==> config.mk <==
export PLATFORM = ihp-sg13g2
export DESIGN_NAME = cordic_vectoring_pipe
export DESIGN_NICKNAME = d
export VERILOG_FILES = /design/src/rtl/cordic_pkg.sv /design/src/rtl/cordic_vec_stage.sv /design/src/rtl/cordic_vectoring_pipe.sv
export SDC_FILE = /design/constraint.sdc
export NUM_CORES = 1
export LEC_CHECK = 0
export BUFFER_PORTS_ARGS = -buffer_cell sg13g2_buf_2
export CORE_MARGIN = 20
export CORE_UTILIZATION = 40
export CTS_BUF_LIST = sg13g2_buf_16
export DETAILED_ROUTE_END_ITERATION = 12
export GPL_TIMING_DRIVEN = 0
export HOLD_SLACK_MARGIN = 0.15
export PLACE_DENSITY = 0.66
export SLEW_MARGIN = 25
export SYNTH_ARGS = -nofsm -noshare
export SYNTH_HDL_FRONTEND = slang
export SYNTH_SLANG_ARGS = --single-unit
==> constraint.sdc <==
create_clock -name clk -period 3.35 [get_ports clk]
set_clock_uncertainty 0.2 [all_clocks]
set_input_delay 0.335 -clock clk [delete_from_list [all_inputs] [get_ports clk]]
set_output_delay 0.335 -clock clk [all_outputs]
set_load 0.05 [all_outputs]
==> src/rtl/cordic_pkg.sv <==
// Shared constants for the vectoring CORDIC pipeline: arctangent table,
// gain-compensation constant and angle helpers (binary-angle format).
package cordic_pkg;

  // atan(2^-k) for a 16-bit binary angle (value / 2^15 * pi)
  localparam int ATAN_TABLE [0:15] = '{
    8192, 4836, 2555, 1297, 651, 326, 163, 81,
    41,   20,   10,   5,    3,   1,   1,   0
  };

  // 1/1.64676 in Q1.15
  localparam int CORDIC_GAIN_Q15 = 19898;

  function automatic int ang_90(input int unsigned ang_w);
    return 1 << (ang_w - 2);
  endfunction

  function automatic int atan_val(input int unsigned k, input int unsigned ang_w);
    return ATAN_TABLE[k] >>> (16 - ang_w);
  endfunction

endpackage

==> src/rtl/cordic_vec_stage.sv <==
// One registered vectoring micro-rotation; DATA_W here is the internal
// (already guard-extended) datapath width. Valid and tag ride along.
module cordic_vec_stage
  import cordic_pkg::*;
#(
  parameter int unsigned SHIFT  = 0,
  parameter int unsigned DATA_W = 14,
  parameter int unsigned ANG_W  = 16,
  parameter int unsigned TAG_W  = 4
) (
  input  logic                     clk,
  input  logic                     rstn,
  input  logic                     valid_i,
  input  logic signed [DATA_W-1:0] x_i,
  input  logic signed [DATA_W-1:0] y_i,
  input  logic signed [ANG_W-1:0]  z_i,
  input  logic        [TAG_W-1:0]  tag_i,
  output logic                     valid_o,
  output logic signed [DATA_W-1:0] x_o,
  output logic signed [DATA_W-1:0] y_o,
  output logic signed [ANG_W-1:0]  z_o,
  output logic        [TAG_W-1:0]  tag_o
);

  localparam logic signed [ANG_W-1:0] ATAN = ANG_W'(atan_val(SHIFT, ANG_W));

  logic                     valid_q;
  logic signed [DATA_W-1:0] x_d, x_q, y_d, y_q;
  logic signed [ANG_W-1:0]  z_d, z_q;
  logic        [TAG_W-1:0]  tag_q;

  // Drive y toward zero; both shifts use the pre-update operands.
  always_comb begin
    x_d = x_i;
    y_d = y_i;
    z_d = z_i;
    if (!y_i[DATA_W-1]) begin
      x_d = x_i + (y_i >>> SHIFT);
      y_d = y_i - (x_i >>> SHIFT);
      z_d = z_i + ATAN;
    end else begin
      x_d = x_i - (y_i >>> SHIFT);
      y_d = y_i + (x_i >>> SHIFT);
      z_d = z_i - ATAN;
    end
  end

  always_ff @(posedge clk or negedge rstn) begin
    if (!rstn) begin
      valid_q <= 1'b0;
      x_q     <= '0;
      y_q     <= '0;
      z_q     <= '0;
      tag_q   <= '0;
    end else begin
      valid_q <= valid_i;
      x_q     <= x_d;
      y_q     <= y_d;
      z_q     <= z_d;
      tag_q   <= tag_i;
    end
  end

  assign valid_o = valid_q;
  assign x_o     = x_q;
  assign y_o     = y_q;
  assign z_o     = z_q;
  assign tag_o   = tag_q;

endmodule

==> src/rtl/cordic_vectoring_pipe.sv <==
// Fully pipelined four-quadrant vectoring CORDIC: magnitude and atan2 after
// ITER+2 cycles. Define CORDIC_GAIN_COMP_EN to scale mag_o by 1/gain.
module cordic_vectoring_pipe
  import cordic_pkg::*;
#(
  parameter int unsigned DATA_W = 12,
  parameter int unsigned ITER   = 8,
  parameter int unsigned ANG_W  = 16,
  parameter int unsigned TAG_W  = 4
) (
  input  logic                     clk,
  input  logic                     rstn,
  input  logic                     valid_i,
  input  logic signed [DATA_W-1:0] x_i,
  input  logic signed [DATA_W-1:0] y_i,
  input  logic        [TAG_W-1:0]  tag_i,
  output logic                     valid_o,
  output logic        [DATA_W+1:0] mag_o,
  output logic signed [ANG_W-1:0]  ang_o,
  output logic        [TAG_W-1:0]  tag_o
);

  localparam int unsigned XW = DATA_W + 2;
  localparam logic signed [ANG_W-1:0] ANG90 = ANG_W'(ang_90(ANG_W));

  logic signed [XW-1:0]    xe, ye;
  logic signed [XW-1:0]    x0_d, x0_q, y0_d, y0_q;
  logic signed [ANG_W-1:0] z0_d, z0_q;
  logic                    v0_q;
  logic        [TAG_W-1:0] t0_q;

  logic                    vs [0:ITER];
  logic signed [XW-1:0]    xs [0:ITER];
  logic signed [XW-1:0]    ys [0:ITER];
  logic signed [ANG_W-1:0] zs [0:ITER];
  logic        [TAG_W-1:0] ts [0:ITER];

  logic                    valid_q;
  logic        [XW-1:0]    mag_d, mag_q;
  logic signed [ANG_W-1:0] ang_q;
  logic        [TAG_W-1:0] tag_q;

  assign xe = XW'(x_i);
  assign ye = XW'(y_i);

  // Fold the left half-plane into x >= 0 with a +/-90 degree rotation.
  always_comb begin
    x0_d = xe;
    y0_d = ye;
    z0_d = '0;
    if (xe[XW-1]) begin
      if (!ye[XW-1]) begin
        x0_d = ye;
        y0_d = -xe;
        z0_d = ANG90;
      end else begin
        x0_d = -ye;
        y0_d = xe;
        z0_d = -ANG90;
      end
    end
  end

  always_ff @(posedge clk or negedge rstn) begin
    if (!rstn) begin
      v0_q <= 1'b0;
      x0_q <= '0;
      y0_q <= '0;
      z0_q <= '0;
      t0_q <= '0;
    end else begin
      v0_q <= valid_i;
      x0_q <= x0_d;
      y0_q <= y0_d;
      z0_q <= z0_d;
      t0_q <= tag_i;
    end
  end

  assign vs[0] = v0_q;
  assign xs[0] = x0_q;
  assign ys[0] = y0_q;
  assign zs[0] = z0_q;
  assign ts[0] = t0_q;

  for (genvar k = 0; k < ITER; k++) begin : g_stage
    cordic_vec_stage #(
      .SHIFT (k),
      .DATA_W(XW),
      .ANG_W (ANG_W),
      .TAG_W (TAG_W)
    ) u_stage (
      .clk    (clk),
      .rstn   (rstn),
      .valid_i(vs[k]),
      .x_i    (xs[k]),
      .y_i    (ys[k]),
      .z_i    (zs[k]),
      .tag_i  (ts[k]),
      .valid_o(vs[k+1]),
      .x_o    (xs[k+1]),
      .y_o    (ys[k+1]),
      .z_o    (zs[k+1]),
      .tag_o  (ts[k+1])
    );
  end

  // Residual y is not needed once the vector sits on the x axis.
  logic unused_y_final;
  assign unused_y_final = ^ys[ITER];

`ifdef CORDIC_GAIN_COMP_EN
  logic signed [XW+16:0] prod;
  always_comb begin
    prod  = (XW+17)'(xs[ITER]) * (XW+17)'(CORDIC_GAIN_Q15);
    mag_d = XW'(prod >>> 15);
  end
`else
  always_comb begin
    mag_d = xs[ITER];
  end
`endif

  always_ff @(posedge clk or negedge rstn) begin
    if (!rstn) begin
      valid_q <= 1'b0;
      mag_q   <= '0;
      ang_q   <= '0;
      tag_q   <= '0;
    end else begin
      valid_q <= vs[ITER];
      mag_q   <= mag_d;
      ang_q   <= zs[ITER];
      tag_q   <= ts[ITER];
    end
  end

  assign valid_o = valid_q;
  assign mag_o   = mag_q;
  assign ang_o   = ang_q;
  assign tag_o   = tag_q;

endmodule

==> ihp-sg13g2_excerpts/config.mk <==
# Excerpt of ihp-sg13g2/config.mk
# The design's config.mk overrides what is set with ?=.
export DONT_USE_CELLS += \
sg13g2_lgcp_1 \
sg13g2_sighold \
sg13g2_slgcp_1 \
sg13g2_dfrbp_2
export IO_PLACER_V ?= Metal2
export IO_PLACER_H ?= Metal3
export CORE_MARGIN ?= 17.5
export PLACE_DENSITY ?= 0.65
export MIN_ROUTING_LAYER    ?= Metal2
export MAX_ROUTING_LAYER    ?= Metal5
==> ihp-sg13g2_excerpts/tech.lef <==
# Excerpt of ihp-sg13g2/lef/sg13g2_tech.lef
LAYER Metal1
  TYPE ROUTING ;
  DIRECTION HORIZONTAL ;
  PITCH 0.42 ;
  WIDTH 0.16 ;
END Metal1
LAYER Metal2
  TYPE ROUTING ;
  DIRECTION VERTICAL ;
  PITCH 0.48 ;
  WIDTH 0.20 ;
END Metal2
LAYER Metal3
  TYPE ROUTING ;
  DIRECTION HORIZONTAL ;
  PITCH 0.42 ;
  WIDTH 0.20 ;
END Metal3
LAYER Metal4
  TYPE ROUTING ;
  DIRECTION VERTICAL ;
  PITCH 0.48 ;
  WIDTH 0.20 ;
END Metal4
LAYER Metal5
  TYPE ROUTING ;
  DIRECTION HORIZONTAL ;
  PITCH 0.42 ;
  WIDTH 0.20 ;
END Metal5
# Excerpt of ihp-sg13g2/lef/sg13g2_stdcell.lef
SITE CoreSite
  CLASS CORE ;
  SIZE 0.48 BY 3.78 ;
END CoreSite
==> ihp-sg13g2_excerpts/setRC.tcl <==
# Excerpt of ihp-sg13g2/setRC.tcl
# kohm/um and pF/um, for estimates until the routed wires are extracted.
set_layer_rc -layer Metal2 -resistance 2.53519E-03 -capacitance 1.69121E-04
set_layer_rc -layer Metal3 -resistance 1.54329E-03 -capacitance 1.82832E-04
set_layer_rc -layer Metal4 -resistance 6.31424E-04 -capacitance 1.66454E-04
set_layer_rc -layer Metal5 -resistance 6.84051E-04 -capacitance 8.57431E-05
set_wire_rc -signal -resistance 2.07259E-03 -capacitance 1.73072E-04
set_wire_rc -clock -resistance 2.48603E-03 -capacitance 1.44812E-04
==> ihp-sg13g2_excerpts/cells.lib <==
/* Excerpt of the cell library that the flow read, with its values unchanged. Cells: for some kinds
   of gate, the type with the most instances after synthesis of the first run. Some cells of the
   worst setup path after layout of the first run are included. Delay tables are given for some arcs
   of that path, cut to the rows and columns near its slews and loads. Of an arc's conditions, only
   those that set its delay on the path are kept. The other tables are samples, cut to their first
   index points. Other cells, attributes and tables are omitted. */
/* ihp-sg13g2/lib/sg13g2_stdcell_typ_1p20V_25C.lib */
library (sg13g2_stdcell_typ_1p20V_25C) {
  delay_model : table_lookup;
  capacitive_load_unit (1,pf);
  leakage_power_unit : "1pW";
  time_unit : "1ns";
  voltage_unit : "1V";
  input_threshold_pct_fall : 50;
  input_threshold_pct_rise : 50;
  nom_temperature : 25;
  nom_voltage : 1.2;
  output_threshold_pct_fall : 50;
  output_threshold_pct_rise : 50;
  slew_lower_threshold_pct_fall : 20;
  slew_lower_threshold_pct_rise : 20;
  slew_upper_threshold_pct_fall : 80;
  slew_upper_threshold_pct_rise : 80;
  operating_conditions (sg13g2_stdcell_typ_1p20V_25C) {
    process : 1;
    temperature : 25;
    voltage : 1.2;
  }
  power_lut_template (POWER_7x7ds1) {
    variable_1 : input_transition_time;
    variable_2 : total_output_net_capacitance;
  }
  lu_table_template (TIMING_DELAY_7x7ds1) {
    variable_1 : input_net_transition;
    variable_2 : total_output_net_capacitance;
  }
  power_lut_template (passive_POWER_7x1ds1) {
    variable_1 : input_transition_time;
  }
  cell (sg13g2_a22oi_1) {
    area : 10.8486;
    pin (Y) {
      direction : "output";
      function : "!((A1*A2)+(B1*B2))";
      timing () {
        related_pin : "B2";
        timing_sense : negative_unate;
        timing_type : combinational;
        when : "(A1 * !A2)";
        cell_rise (TIMING_DELAY_7x7ds1) {
          index_1 ("0.0966, 0.174, 0.3294");
          index_2 ("0.001, 0.0234");
          values ( \
            "0.0767183, 0.216653", \
            "0.0944001, 0.250369", \
            "0.118289, 0.310258" \
          );
        }
      }
    }
    pin (A1) {
      direction : "input";
      capacitance : 0.00310361;
    }
    pin (A2) {
      direction : "input";
      capacitance : 0.00309569;
    }
    pin (B1) {
      direction : "input";
      capacitance : 0.00303787;
    }
    pin (B2) {
      direction : "input";
      capacitance : 0.00301539;
    }
  }
  cell (sg13g2_and2_1) {
    area : 9.072;
    pin (X) {
      direction : "output";
      function : "(A*B)";
      timing () {
        related_pin : "B";
        timing_sense : positive_unate;
        timing_type : combinational;
        cell_fall (TIMING_DELAY_7x7ds1) {
          index_1 ("0.0186, 0.0966");
          index_2 ("0.001, 0.0234, 0.039");
          values ( \
            "0.0614448, 0.117965, 0.153018", \
            "0.0973659, 0.155017, 0.190214" \
          );
        }
      }
    }
    pin (A) {
      direction : "input";
      capacitance : 0.00254256;
    }
    pin (B) {
      direction : "input";
      capacitance : 0.00253612;
    }
  }
  cell (sg13g2_buf_1) {
    area : 7.2576;
    cell_leakage_power : 110.317;
    pin (X) {
      direction : "output";
      function : "A";
      timing () {
        related_pin : "A";
        timing_sense : positive_unate;
        timing_type : combinational;
        cell_fall (TIMING_DELAY_7x7ds1) {
          index_1 ("0.0186, 0.0966");
          index_2 ("0.0234, 0.039, 0.0648");
          values ( \
            "0.107891, 0.142774, 0.200168", \
            "0.142136, 0.177085, 0.234525" \
          );
        }
      }
    }
    pin (A) {
      direction : "input";
      capacitance : 0.00226339;
    }
  }
  cell (sg13g2_dfrbpq_1) {
    area : 48.9888;
    cell_leakage_power : 510.516;
    pin (Q) {
      direction : "output";
      function : "IQ";
      timing () {
        related_pin : "CLK";
        timing_sense : non_unate;
        timing_type : rising_edge;
        cell_fall (TIMING_DELAY_7x7ds1) {
          index_1 ("0.0186, 0.0966, 0.174");
          index_2 ("0.001, 0.0234");
          values ( \
            "0.154285, 0.209118", \
            "0.191894, 0.246853", \
            "0.217177, 0.272107" \
          );
        }
      }
    }
    pin (CLK) {
      direction : "input";
      capacitance : 0.00276968;
      internal_power () {
        rise_power (passive_POWER_7x1ds1) {
          index_1 ("0.0186, 0.0966, 0.174");
          values ( \
            "0.0110468, 0.0106605, 0.0106869" \
          );
        }
      }
    }
    pin (D) {
      direction : "input";
      capacitance : 0.00141962;
    }
    pin (RESET_B) {
      direction : "input";
      capacitance : 0.00508666;
    }
    ff (IQ,IQN) {
      clear : "RESET_B'";
      clocked_on : "CLK";
      next_state : "D";
    }
  }
  cell (sg13g2_mux2_1) {
    area : 18.144;
    pin (X) {
      direction : "output";
      function : "(!S*A0)+(S*A1)";
      timing () {
        related_pin : "S";
        timing_sense : negative_unate;
        timing_type : combinational;
        when : "(A0 * !A1)";
        cell_fall (TIMING_DELAY_7x7ds1) {
          index_1 ("0.0186, 0.0966, 0.174");
          index_2 ("0.001, 0.0234");
          values ( \
            "0.138607, 0.204684", \
            "0.171992, 0.237997", \
            "0.193266, 0.259153" \
          );
        }
      }
    }
    pin (A0) {
      direction : "input";
      capacitance : 0.00278055;
    }
    pin (A1) {
      direction : "input";
      capacitance : 0.00288461;
    }
    pin (S) {
      direction : "input";
      capacitance : 0.00505031;
    }
  }
  cell (sg13g2_nand3_1) {
    area : 9.072;
    pin (Y) {
      direction : "output";
      function : "!(A*B*C)";
      timing () {
        related_pin : "A";
        timing_sense : negative_unate;
        timing_type : combinational;
        cell_fall (TIMING_DELAY_7x7ds1) {
          index_1 ("0.0966, 0.174");
          index_2 ("0.001, 0.0234");
          values ( \
            "0.0694206, 0.217081", \
            "0.0856332, 0.252329" \
          );
        }
      }
    }
    pin (A) {
      direction : "input";
      capacitance : 0.00287977;
    }
    pin (B) {
      direction : "input";
      capacitance : 0.00300949;
    }
    pin (C) {
      direction : "input";
      capacitance : 0.00297917;
    }
  }
  cell (sg13g2_o21ai_1) {
    area : 9.072;
    pin (Y) {
      direction : "output";
      function : "!((A1+A2)*B1)";
      timing () {
        related_pin : "A2";
        timing_sense : negative_unate;
        timing_type : combinational;
        cell_rise (TIMING_DELAY_7x7ds1) {
          index_1 ("0.0186, 0.0966");
          index_2 ("0.001, 0.0234");
          values ( \
            "0.0584838, 0.216364", \
            "0.0878974, 0.251992" \
          );
        }
      }
    }
    pin (A1) {
      direction : "input";
      capacitance : 0.00337155;
    }
    pin (A2) {
      direction : "input";
      capacitance : 0.0033406;
    }
    pin (B1) {
      direction : "input";
      capacitance : 0.00320963;
    }
  }
  cell (sg13g2_xnor2_1) {
    area : 14.5152;
    cell_leakage_power : 194.767;
    pin (Y) {
      direction : "output";
      function : "!(A^B)";
      internal_power () {
        related_pin : "B";
        rise_power (POWER_7x7ds1) {
          index_1 ("0.0186, 0.0966");
          index_2 ("0.001, 0.0234, 0.039");
          values ( \
            "0.00795466, 0.0079216, 0.00774113", \
            "0.00761747, 0.00777512, 0.00773681" \
          );
        }
      }
    }
    pin (A) {
      direction : "input";
      capacitance : 0.00562179;
    }
    pin (B) {
      direction : "input";
      capacitance : 0.00508831;
    }
  }
}
# Use of the excerpt's cells after synthesis of the first run
# synth_cell_usage
cell	n	area_um2
dfrbpq_1	410	20085.4
xnor2_1	402	5835.1
buf_1	269	1952.3
o21ai_1	197	1787.2
nand3_1	90	816.5
and2_1	69	626.0
a22oi_1	45	488.2
mux2_1	31	562.5
other types (30)	1516	14395.4
total	3029	46548.5

# Worst setup path after layout of the first run, arc by arc
# Loads are pin plus wire capacitance. Wire resistance can move a delay away from a plain table lookup.
# layout_path_start
path_type	flip-flop to flip-flop
launch_clk_at_ns	0.2819
# layout_arcs
cell	pins	edge_in_out	wire_delay_in_ns	input_slew_ns	output_load_pF	cell_delay_ns	out_arrival_ns
dfrbpq_1	CLK->Q	rise->fall	0.0000	0.0233	0.0039	0.1636	0.4455
dlygate4sd3_1	A->X	fall->fall	0.0000	0.0221	0.0059	0.3778	0.8233
buf_4	A->X	fall->fall	0.0001	0.0447	0.0186	0.0871	0.9105
buf_1	A->X	fall->fall	0.0002	0.0291	0.0416	0.1529	1.0636
and2_1	A->X	fall->fall	0.0002	0.1333	0.0094	0.1215	1.1853
and2_1	B->X	fall->fall	0.0001	0.0410	0.0040	0.0795	1.2648
o21ai_1	A2->Y	fall->rise	0.0000	0.0240	0.0111	0.1318	1.3967
nand3_1	A->Y	rise->fall	0.0000	0.1460	0.0076	0.1264	1.5232
a221oi_1	B1->Y	fall->rise	0.0001	0.1012	0.0110	0.2148	1.7380
o21ai_1	A2->Y	rise->fall	0.0001	0.2025	0.0117	0.1390	1.8771
a21o_1	A2->X	fall->fall	0.0001	0.0971	0.0084	0.1536	2.0308
a221oi_1	B1->Y	fall->rise	0.0001	0.0432	0.0200	0.2747	2.3056
a21oi_2	A1->Y	rise->fall	0.0004	0.3047	0.0229	0.1772	2.4831
a22oi_1	B2->Y	fall->rise	0.0006	0.1282	0.0049	0.1096	2.5933
buf_1	A->X	rise->rise	0.0001	0.0878	0.0200	0.1353	2.7287
mux2_1	S->X	rise->fall	0.0002	0.0896	0.0040	0.1777	2.9066
nor3_1	B->Y	fall->rise	0.0000	0.0379	0.0044	0.1076	3.0142
# layout_path_end
arrival_ns	3.0143
t_required_ns	3.2991
setup_slack_ns	0.2848

==> key figures, run 1 <==
Floorplan
  • Die outline area: 0.145 sq mm
  • Starting density of the core: 40.6%
  • Vert. Die Dim: 381 um
  • Core Area: 0.115 sq mm
  • Total number of tap cells: 0
  • I/O pins: 66
  • Chip width: 381 um
  • Cell Rows: 89

Finish
  • Area delta synth->final: 15.8%
  • Commonest non-fill, non-tap cells in the layout: 431 x sg13g2_buf_1, 410 x sg13g2_dfrbpq_1, 402 x sg13g2_xnor2_1
  • Design Area, Final: 0.0539 sq mm
  • Leading cell type in the layout, fill and taps excluded: sg13g2_buf_1
  • Final #Nets: 3506
  • Share of final-layout standard cells stronger than drive strength 1: 6.79%
  • Final Instance Count excl. Fillers: 3478
  • # diodes: 0

Logic synthesis
  • Area share of the leading cell type in the synthesized netlist: 43.1%
  • Post-synthesis sequential area ratio: 43.1%
  • Top cells by area in the synthesized netlist: sg13g2_dfrbpq_1 43%, sg13g2_xnor2_1 13%, sg13g2_buf_1 4.2%
  • Combined area of all synthesized cells: 0.0466 sq mm
  • Synth unique cells: 38
  • Synth area leader: sg13g2_dfrbpq_1
  • Synth Instances: 3029
  • Most used DFF post-synth: sg13g2_dfrbpq_1
  • Flip-flop and latch count after synthesis: 410
  • Yosys warning count: 1
  • Mapped Nets: 3060
  • Syn avg cell area: 15.4 sq um

CTS
  • Count of clock tree sinks: 410
  • Maximum root-to-sink buffer count: 3
  • Later-pin clock latency in the skew report: 0.29 ns
  • Total CTS buffers: 61
  • Post CTS Setup Buffer Count: 0
  • Clock transition at path regs: 0.03 ns
  • Clock H-tree levels: 3
  • Clock tree from TritonCTS: built
  • Buffer cell driving the clock tree root: sg13g2_buf_16

Drt
  • Number of iterations in the first detailed-routing pass: 5
  • DRC violations left: 0
  • Total wire length after detailed routing: 75400 um
  • Average detailed-routed wire length per instance: 21.7 um
  • Post-DRT Antenna Nets: 0
  • Routed vias: 20500
  • Via-to-Cell Ratio: 5.89
  • Initial DRC Count: 961

Timing
  • Tcrit/Tclk final: 91.5%
  • Number of max-fanout violations in the final report: 0
  • Setup-violating endpoint count in the final report: 0
  • Fin. max-slew vios: 0
  • Setup repair after global routing missed its margin: false
  • Actual slew at the worst max-slew pin: 0.424 ns
  • Achievable frequency: 326 MHz
  • Slew margin rel.: 83.1%
  • Final count of hold timing violations: 0
  • Time the worst path needs with I/O delays and setup: 3.07 ns

Global routing
  • Initial antenna violation count: 0
  • Remaining Overflow, GRT: 0
  • Vias in the first global route: 19900
  • Maximum number of pins on one net before global-route repair: 9
  • Global-route wire length before repair: 122000 um
  • Aggregate global-route resource usage: 6.73%

Placed design
  • Post-DP HPWL: 57200 um
  • Routability Congestion: 0.475
  • Number of buffer cells added on primary ports: 58
  • Dpl cell area: 0.0483 sq mm
  • Cell total after placement: 3249

Critical path
  • Critical path startpoint category: flop
  • Critical Setup Path Class: flop to flop
  • Critical Path Sink Type: flop
  • Slowest cell on crit path: sg13g2_dlygate4sd3_1
  • Cell chain of the critical path: dlygate4sd3_1 -> buf_4 -> buf_1 -> and2_1 -> and2_1 -> o21ai_1 -> nand3_1 -> a221oi_1 -> o21ai_1 -> a21o_1 -> a221oi_1 -> a21oi_2 -> a22oi_1 -> buf_1 -> mux2_1 -> nor3_1
  • Crit path largest cell delay: 0.38 ns
  • CP required: 3.30 ns
  • Beginning of the critical path: g_stage[0].u_stage.x_o[1]
  • Peak fanout along the critical path: 8
  • Source of the worst register-to-register timing path: g_stage[0].u_stage.x_o[1]
  • Arrival time worst endpoint: 3.01 ns

Worst hold path
  • Hold Path Class: flop to flop
  • Worst hold start: g_stage[1].u_stage.y_o[12]

Job
  • Number of max-cap violations: 0

Outcome
  • Run status: finished, final reports clean
==> cells by family (layout without fill, tap and decap cells) <==
kind of cell | after synthesis | count (layout) | synth area share, %
flops | 410 | 410 | 43.1
mux | 31 | 31 | 1.21
xor+xnor | 517 | 517 | 16.1
compound gates | 555 | 555 | 12.0
other cells | 2 | 2 | 0.0312
buf+inv | 486 | 935 | 7.93
simple gates | 1028 | 1028 | 19.5
==> synth_stat cells, types with 6 or more instances <==
master	instances
sg13g2_xnor2_1	402
sg13g2_nor4_2	8
sg13g2_nor4_1	26
sg13g2_buf_2	54
sg13g2_a21oi_1	203
sg13g2_o21ai_1	197
sg13g2_buf_4	27
sg13g2_buf_1	269
sg13g2_nand2_1	189
sg13g2_dfrbpq_1	410
sg13g2_a22oi_1	45
sg13g2_nor3_2	6
sg13g2_xor2_1	115
sg13g2_inv_1	128
sg13g2_and3_1	19
sg13g2_or2_1	53
sg13g2_mux2_1	31
sg13g2_and2_1	69
sg13g2_nand4_1	28
sg13g2_or4_1	17
sg13g2_nor2_1	261
sg13g2_or3_1	28
sg13g2_a221oi_1	40
sg13g2_nand3b_1	14
sg13g2_nor2b_1	71
sg13g2_nand3_1	90
sg13g2_nor3_1	69
sg13g2_nand2b_1	70
sg13g2_a21o_1	68
==> through the flow <==
stage | hold slack (ns) | worst slack (ns) | util, % | TNS (ns)
global route | 0.166 | 0.0476 | 47.0 | 0
global placement | -0.0160 | -2.62 | 41.1 | -911.14
floorplan | -0.0164 | 0.976 | - | 0
finish | 0.141 | 0.285 | 47.0 | 0
CTS | 0.150 | 0.246 | 47.0 | 0
detailed placement | -0.0158 | 0.500 | 42.1 | 0
==> state kept, by name (all words and copies together), names as in the netlist, 4 cells and up <==
register and flops:
mag_o 14, g_stage.u_stage.valid_o 8, y0_q 13, tag_o 4, g_stage.u_stage.z_o 101, g_stage.u_stage.tag_o 32, x0_q 12, g_stage.u_stage.x_o 112
t0_q 4, ang_o 16, g_stage.u_stage.y_o 90
==> worst max-delay path: cells and delay by family, from the launching register on <==
family                 cells  cell delay (ns)
multiplexers               1             0.18
flip-flops                 1             0.16
AO/OA/AOI/OAI              7             1.19
buffers and inverters      4             0.76
AND/OR/NAND/NOR            4             0.44
==> worst paths after layout <==
| check | to | slack [ns] | cells after the start |
|---|---|---|---|
| worst max-delay path | g_stage[1].u_stage.y_o[13] | 0.28 | 16 |
| worst min-delay path | g_stage[2].u_stage.y_o[12] | 0.14 | 1 |
| worst max register to register | g_stage[1].u_stage.y_o[13] | 0.28 | 16 |
| worst min register to register | g_stage[2].u_stage.y_o[12] | 0.14 | 1 |
| max in group asynchronous | g_stage[1].u_stage.x_o[11] | 1.40 | 7 |
| min in group asynchronous | g_stage[5].u_stage.y_o[0] | 0.51 | 3 |
==> area by class of cell <==
| class | count | area (sq um) |
|---|---|---|
| Inverter | 131 | 719 |
| Timing Repair Buffer | 383 | 4360 |
| Tie cell | 2 | 14.5 |
| Multi-Input combinational cell | 2131 | 22800 |
| Buffer | 355 | 2970 |
| Sequential cell | 410 | 20100 |
| Clock buffer | 66 | 2990 |
| Fill cell | 6732 | 60700 |
==> metal layers <==
metal / global-route usage, % / wire [um] / up-vias
Metal1: - / - / 11100
Metal2: 18.3 / 44100 / 8941
Metal3: 9.37 / 28400 / 425
Metal4: 0.119 / 2870 / 4
Metal5: 0 / 32 / -
==> repair_timing <==
action                                  4_1_cts  5_1_grt
endpoints found under the hold margin       148        0
hold buffers                                163        0
resized for setup                             0        1
endpoints found under the setup margin        0        1
Power of run 1 is left out: the tool's default activity adds up to more than one toggle a clock period on the data nets, which glitch-free logic cannot reach.
==> run 2, diff against run 1 <==
- ABC_CLOCK_PERIOD_IN_PS: not set -> 3350
- CORE_UTILIZATION: 40 -> 63
- PLACE_DENSITY: 0.66 -> 0.93
- TNS_END_PERCENT: not set -> 10
==> run 2 against run 1 <==
  * Worst hold slack improved by 0.012 ns
  * Non-clock buffer count down 1
  * Utilization grew 27 points
  * Fmax down 2.7%
  * First-iteration DRC count rose by 96%
  * Wire length increased by 20%
  * Worst setup slack lost 0.087 ns
  * Critical endpoint is now g_stage[1].u_stage.x_o[13]
==> key figures, run 2 (same netlist as run 1, synthesis figures left out) <==
Critical path
  • Arrival time worst endpoint: 3.12 ns
  • Critical path startpoint category: flop
  • Count of buffer and inverter cells on the critical path: 5
  • Reg-to-reg setup timing slack: 0.20 ns
  • Worst reg2reg path depth: 17
  • Peak fanout along the critical path: 8
  • Source of the worst register-to-register timing path: g_stage[0].u_stage.x_o[1]
  • CP required: 3.31 ns
  • Slowest cell on crit path: sg13g2_dlygate4sd3_1
  • R2R Path End: g_stage[1].u_stage.x_o[13]
  • Critical Path Sink Type: flop
  • Critical Setup Path Class: flop to flop
  • Cell chain of the critical path: dlygate4sd3_1 -> buf_4 -> buf_1 -> and2_1 -> nor4_1 -> a221oi_1 -> a22oi_1 -> a221oi_1 -> nor2_1 -> a221oi_1 -> o21ai_1 -> buf_4 -> o21ai_1 -> buf_2 -> nand4_1 -> o21ai_1 -> xor2_1
  • Crit path largest cell delay: 0.37 ns
  • Worst path top cell family by delay: compound AO/OA/AOI/OAI gates

Floorplan
  • Core Area: 0.0728 sq mm
  • Total number of tap cells: 0
  • I/O pins: 66
  • Cell Rows: 71
  • Vert. Die Dim: 312 um
  • Die outline area: 0.0972 sq mm
  • Starting density of the core: 64.0%
  • Chip width: 312 um

Timing
  • Time the worst path needs with I/O delays and setup: 3.15 ns
  • Actual slew at the worst max-slew pin: 0.455 ns
  • Achievable frequency: 317 MHz
  • Final worst-path setup slack: 0.198 ns
  • Setup repair after global routing missed its margin: false
  • Final count of hold timing violations: 0
  • Tcrit/Tclk final: 94.1%
  • Setup-violating endpoint count in the final report: 0
  • Slew margin rel.: 81.9%
  • Number of max-fanout violations in the final report: 0
  • Sum of negative setup slack: 0 ns
  • Fin. max-slew vios: 0

Finish
  • Final Instance Count excl. Fillers: 3477
  • Register area: 0.0201 sq mm
  • # diodes: 0
  • Share of final-layout standard cells stronger than drive strength 1: 6.79%
  • Leading cell type in the layout, fill and taps excluded: sg13g2_buf_1
  • Area delta synth->final: 15.7%
  • Flip-flop count of the largest register after layout: 112
  • Commonest non-fill, non-tap cells in the layout: 435 x sg13g2_buf_1, 410 x sg13g2_dfrbpq_1, 402 x sg13g2_xnor2_1
  • Filler cells: 2722
  • Final #Nets: 3505
  • Area taken by multi-input logic gates: 0.0228 sq mm

Drt
  • DRC violations left: 0
  • Post-DRT Antenna Nets: 0
  • Total wire length after detailed routing: 90800 um
  • Number of iterations in the first detailed-routing pass: 5
  • Via-to-Cell Ratio: 6.70
  • Initial DRC Count: 1879
  • Routed vias: 23300
  • Average detailed-routed wire length per instance: 26.1 um

CTS
  • Buffer cell driving the clock tree root: sg13g2_buf_16
  • Total CTS buffers: 61
  • Later-pin clock latency in the skew report: 0.29 ns
  • Clock tree from TritonCTS: built
  • Maximum root-to-sink buffer count: 3
  • Clock transition at path regs: 0.03 ns
  • Clock H-tree levels: 3
  • Count of clock tree sinks: 410

Placed design
  • Number of buffer cells added on primary ports: 58
  • Post-DP HPWL: 61000 um
  • Pre-CTS WS: 0.409 ns
  • Routability Congestion: 0.497
  • Cell total after placement: 3252

Worst hold path
  • Hold Path Sink: g_stage[4].u_stage.y_o[0]
  • Hold Path Class: flop to flop
  • Worst hold start: g_stage[3].u_stage.x_o[4]
  • Hold-critical path depth: 2

Global routing
  • Aggregate global-route resource usage: 12.0%
  • Vias in the first global route: 21100
  • Maximum number of pins on one net before global-route repair: 9
  • Global-route wire length before repair: 143000 um
  • Remaining Overflow, GRT: 0
  • Initial antenna violation count: 0

Job
  • Number of max-cap violations: 0

Outcome
  • Run status: finished, final reports clean
run 2: cell types whose count changed in the layout (fill, tap and decap cells not counted), sizes merged:
cell,before,now
buf,641,645
dlygate4sd3,163,158
run 2: area by class of cell:
type,instances,share of cell area [%]
clock buffer,66,5.56
buffer,355,5.52
timing repair buffer,382,8.00
inverter,131,1.33
sequential,410,37.3
tie,2,0.0269
multi-input combinational,2131,42.3
run 2: layer usage:
metal | share of wire, % | vias up | wire [um] | global-route usage (%)
Metal2 | 55 | 10400 | 49900 | 34.9
Metal3 | 31 | 1778 | 27900 | 12.8
Metal1 | - | 11100 | - | -
Metal4 | 14 | 17 | 13000 | 2.91
Metal5 | 0.053 | - | 48 | 0
run 2: through the flow:
step / utilization (%) / hold slack (ns) / area (sq um)
floorplan: - / -0.0164 / 46600
global placement: 64.7 / -0.0164 / 47100
detailed placement: 66.3 / -0.0158 / 48300
CTS: 74.0 / 0.152 / 53800
global route: 74.0 / 0.171 / 53900
finish: 74.0 / 0.153 / 53900
run 2: worst reg2reg max path, delay by kind of cell, from the launching register on:
kind	cells	stage delay, ns
AO/OA/AOI/OAI	7	1.23
buffers and inverters	5	0.86
AND/OR/NAND/NOR	4	0.45
flip-flops	1	0.17
XOR/XNOR	1	0.12
run 2: worst max-delay path by stage:
stage / start / depth (start not counted) / to
floorplan: g_stage[0].u_stage.y_o[2] / 17 / g_stage[1].u_stage.x_o[13]
global placement: rstn / 1 / ang_o[13]
detailed placement: g_stage[3].u_stage.y_o[4] / 14 / g_stage[4].u_stage.x_o[12]
CTS: g_stage[0].u_stage.x_o[1] / 16 / g_stage[1].u_stage.y_o[13]
global route: g_stage[0].u_stage.x_o[1] / 15 / g_stage[1].u_stage.y_o[13]
finish: g_stage[0].u_stage.x_o[1] / 17 / g_stage[1].u_stage.x_o[13]
run 2: what timing repair did:
action,in CTS,in global routing
gates resized for setup,0,1
hold buffers,158,0
setup endpoints to repair,0,2
setup buffers,0,1
hold endpoints to repair,146,0
Power of run 2 is left out for the same reason.
==> run 3, diff against run 2 <==
- CORE_UTILIZATION: 63 -> 64
- RECOVER_POWER: not set -> 100
- SYNTH_HIERARCHICAL: not set -> 1
==> run 3 against run 2 <==
  * Global-route usage increased by 1.3 points
  * Highest routed layer unchanged
  * Via count increased by 21%
  * Fmax decreased by 1.9%
  * Worst setup slack got worse by 0.061 ns
  * Cell count increased by 15%
  * Count of clock-buffer cells in the layout decreased by 1
  * Largest cell class unchanged
==> key figures, run 3 <==
Floorplan
  • I/O pins: 66
  • Starting density of the core: 64.8%
  • Cell Rows: 75
  • Total number of tap cells: 0
  • Die outline area: 0.107 sq mm
  • Core Area: 0.0812 sq mm
  • Vert. Die Dim: 327 um
  • Chip width: 327 um

Timing
  • Setup-violating endpoint count in the final report: 0
  • Achievable frequency: 311 MHz
  • Final count of hold timing violations: 0
  • Actual slew at the worst max-slew pin: 0.704 ns
  • Fin. max-slew vios: 0
  • Tcrit/Tclk final: 95.9%
  • Number of max-fanout violations in the final report: 0
  • Setup repair after global routing missed its margin: false
  • Slew margin rel.: 71.9%
  • Time the worst path needs with I/O delays and setup: 3.21 ns

Drt
  • Routed vias: 28200
  • Metal4 layer wire length in the routed design: 19200 um
  • Total wire length after detailed routing: 112000 um
  • DRC violations left: 0
  • Number of iterations in the first detailed-routing pass: 5
  • Initial DRC Count: 2647
  • Routed Metal2 length: 58200 um
  • Via-to-Cell Ratio: 7.07
  • Post-DRT Antenna Nets: 0
  • Average detailed-routed wire length per instance: 28.0 um
  • Routed length on Metal3: 34300 um

Global routing
  • Global-route wire length before repair: 173000 um
  • Aggregate global-route resource usage: 13.3%
  • Initial antenna violation count: 0
  • Remaining Overflow, GRT: 0
  • Vias in the first global route: 25200
  • Maximum number of pins on one net before global-route repair: 9

Critical path
  • CP required: 3.31 ns
  • Worst path top cell family by delay: buffers and inverters
  • Critical Setup Path Class: flop to flop
  • Peak fanout along the critical path: 8
  • Critical path startpoint category: flop
  • Cell chain of the critical path: buf_2 -> buf_1 -> buf_1 -> buf_1 -> buf_1 -> buf_1 -> buf_1 -> buf_1 -> buf_1 -> buf_1 -> buf_1 -> buf_1 -> nand3_1 -> o21ai_1 -> xnor2_1
  • Cell occurring most often along the worst timing path: sg13g2_buf_1
  • Count of buffer and inverter cells on the critical path: 12
  • Critical Path Sink Type: flop
  • Crit path largest cell delay: 0.28 ns
  • Arrival time worst endpoint: 3.17 ns
  • Slowest cell on crit path: sg13g2_buf_1

Placed design
  • Cell total after placement: 3739
  • Post-DP HPWL: 69900 um
  • Number of buffer cells added on primary ports: 65
  • Routability Congestion: 0.480

CTS
  • Maximum root-to-sink buffer count: 3
  • Later-pin clock latency in the skew report: 0.30 ns
  • Buffer cell driving the clock tree root: sg13g2_buf_16
  • Post CTS Setup Buffer Count: 0
  • Clock H-tree levels: 3
  • Total CTS buffers: 64
  • Clock tree from TritonCTS: built
  • Count of clock tree sinks: 437
  • Clock transition at path regs: 0.02 ns

Logic synthesis
  • Yosys warning count: 11
  • Syn avg cell area: 15.3 sq um
  • Synth Instances: 3450
  • Combined area of all synthesized cells: 0.0526 sq mm

Finish
  • Final #Nets: 4020
  • Flip-flop count of the largest register after layout: 128
  • Commonest non-fill, non-tap cells in the layout: 437 x sg13g2_dfrbpq_1, 419 x sg13g2_xnor2_1, 417 x sg13g2_buf_1
  • Share of final-layout standard cells stronger than drive strength 1: 5.49%
  • Area delta synth->final: 14.7%
  • Leading cell type in the layout, fill and taps excluded: sg13g2_dfrbpq_1
  • Final Instance Count excl. Fillers: 3989
  • # diodes: 0

Worst hold path
  • Hold Path Class: flop to flop

Job
  • Number of max-cap violations: 0

Outcome
  • Run status: finished, final reports clean
==> run 3: final cells by class <==
cell class	count	area [sq um]
buffer	265	2600
clock buffer	65	2950
clock inverter	1	10.9
fill	3147	20900
inverter	156	856
multi-input combinational	2591	27400
sequential	437	21400
tie	27	196
timing repair buffer	447	4960
==> run 3: stage by stage <==
step | hold WS [ns] | setup TNS, ns | utilization (%) | cell area (sq um) | setup WS (ns)
global route | 0.152 | 0 | 74.3 | 60400 | 0.000385
global placement | -0.0163 | -971.34 | 65.7 | 53400 | -2.55
detailed placement | -0.0158 | 0 | 67.5 | 54800 | 0.200
floorplan | -0.0164 | 0 | - | 52800 | 1.10
finish | 0.146 | 0 | 74.3 | 60400 | 0.137
CTS | 0.150 | 0 | 74.8 | 60800 | 0.207
==> run 3: final timing paths <==
path	cells past startpoint	from	end	slack, ns
setup / recovery	15	g_stage[2].u_stage/y_o[13]	g_stage[3].u_stage/y_o[11]	0.14
hold / removal	1	g_stage[3].u_stage/z_o[11]	g_stage[4].u_stage/z_o[11]	0.15
setup reg to reg	15	g_stage[2].u_stage/y_o[13]	g_stage[3].u_stage/y_o[11]	0.14
hold reg to reg	1	g_stage[3].u_stage/z_o[11]	g_stage[4].u_stage/z_o[11]	0.15
max in group asynchronous	6	rstn	g_stage[6].u_stage/x_o[10]	1.51
min in group asynchronous	3	rstn	g_stage[0].u_stage/y_o[10]	0.60
==> run 3: routing by layer <==
layer | share of wire (%) | track usage [%]
Metal5 | 0.14 | 0
Metal4 | 17 | 4.24
Metal3 | 31 | 13.8
Metal2 | 52 | 38.2
==> run 3: what timing repair did <==
action | CTS | global route
endpoints found under the hold margin | 171 | 2
hold buffers | 182 | 2
endpoints found under the setup margin | 0 | 0
gates resized for setup | 0 | 0
Power of run 3 is left out for the same reason.
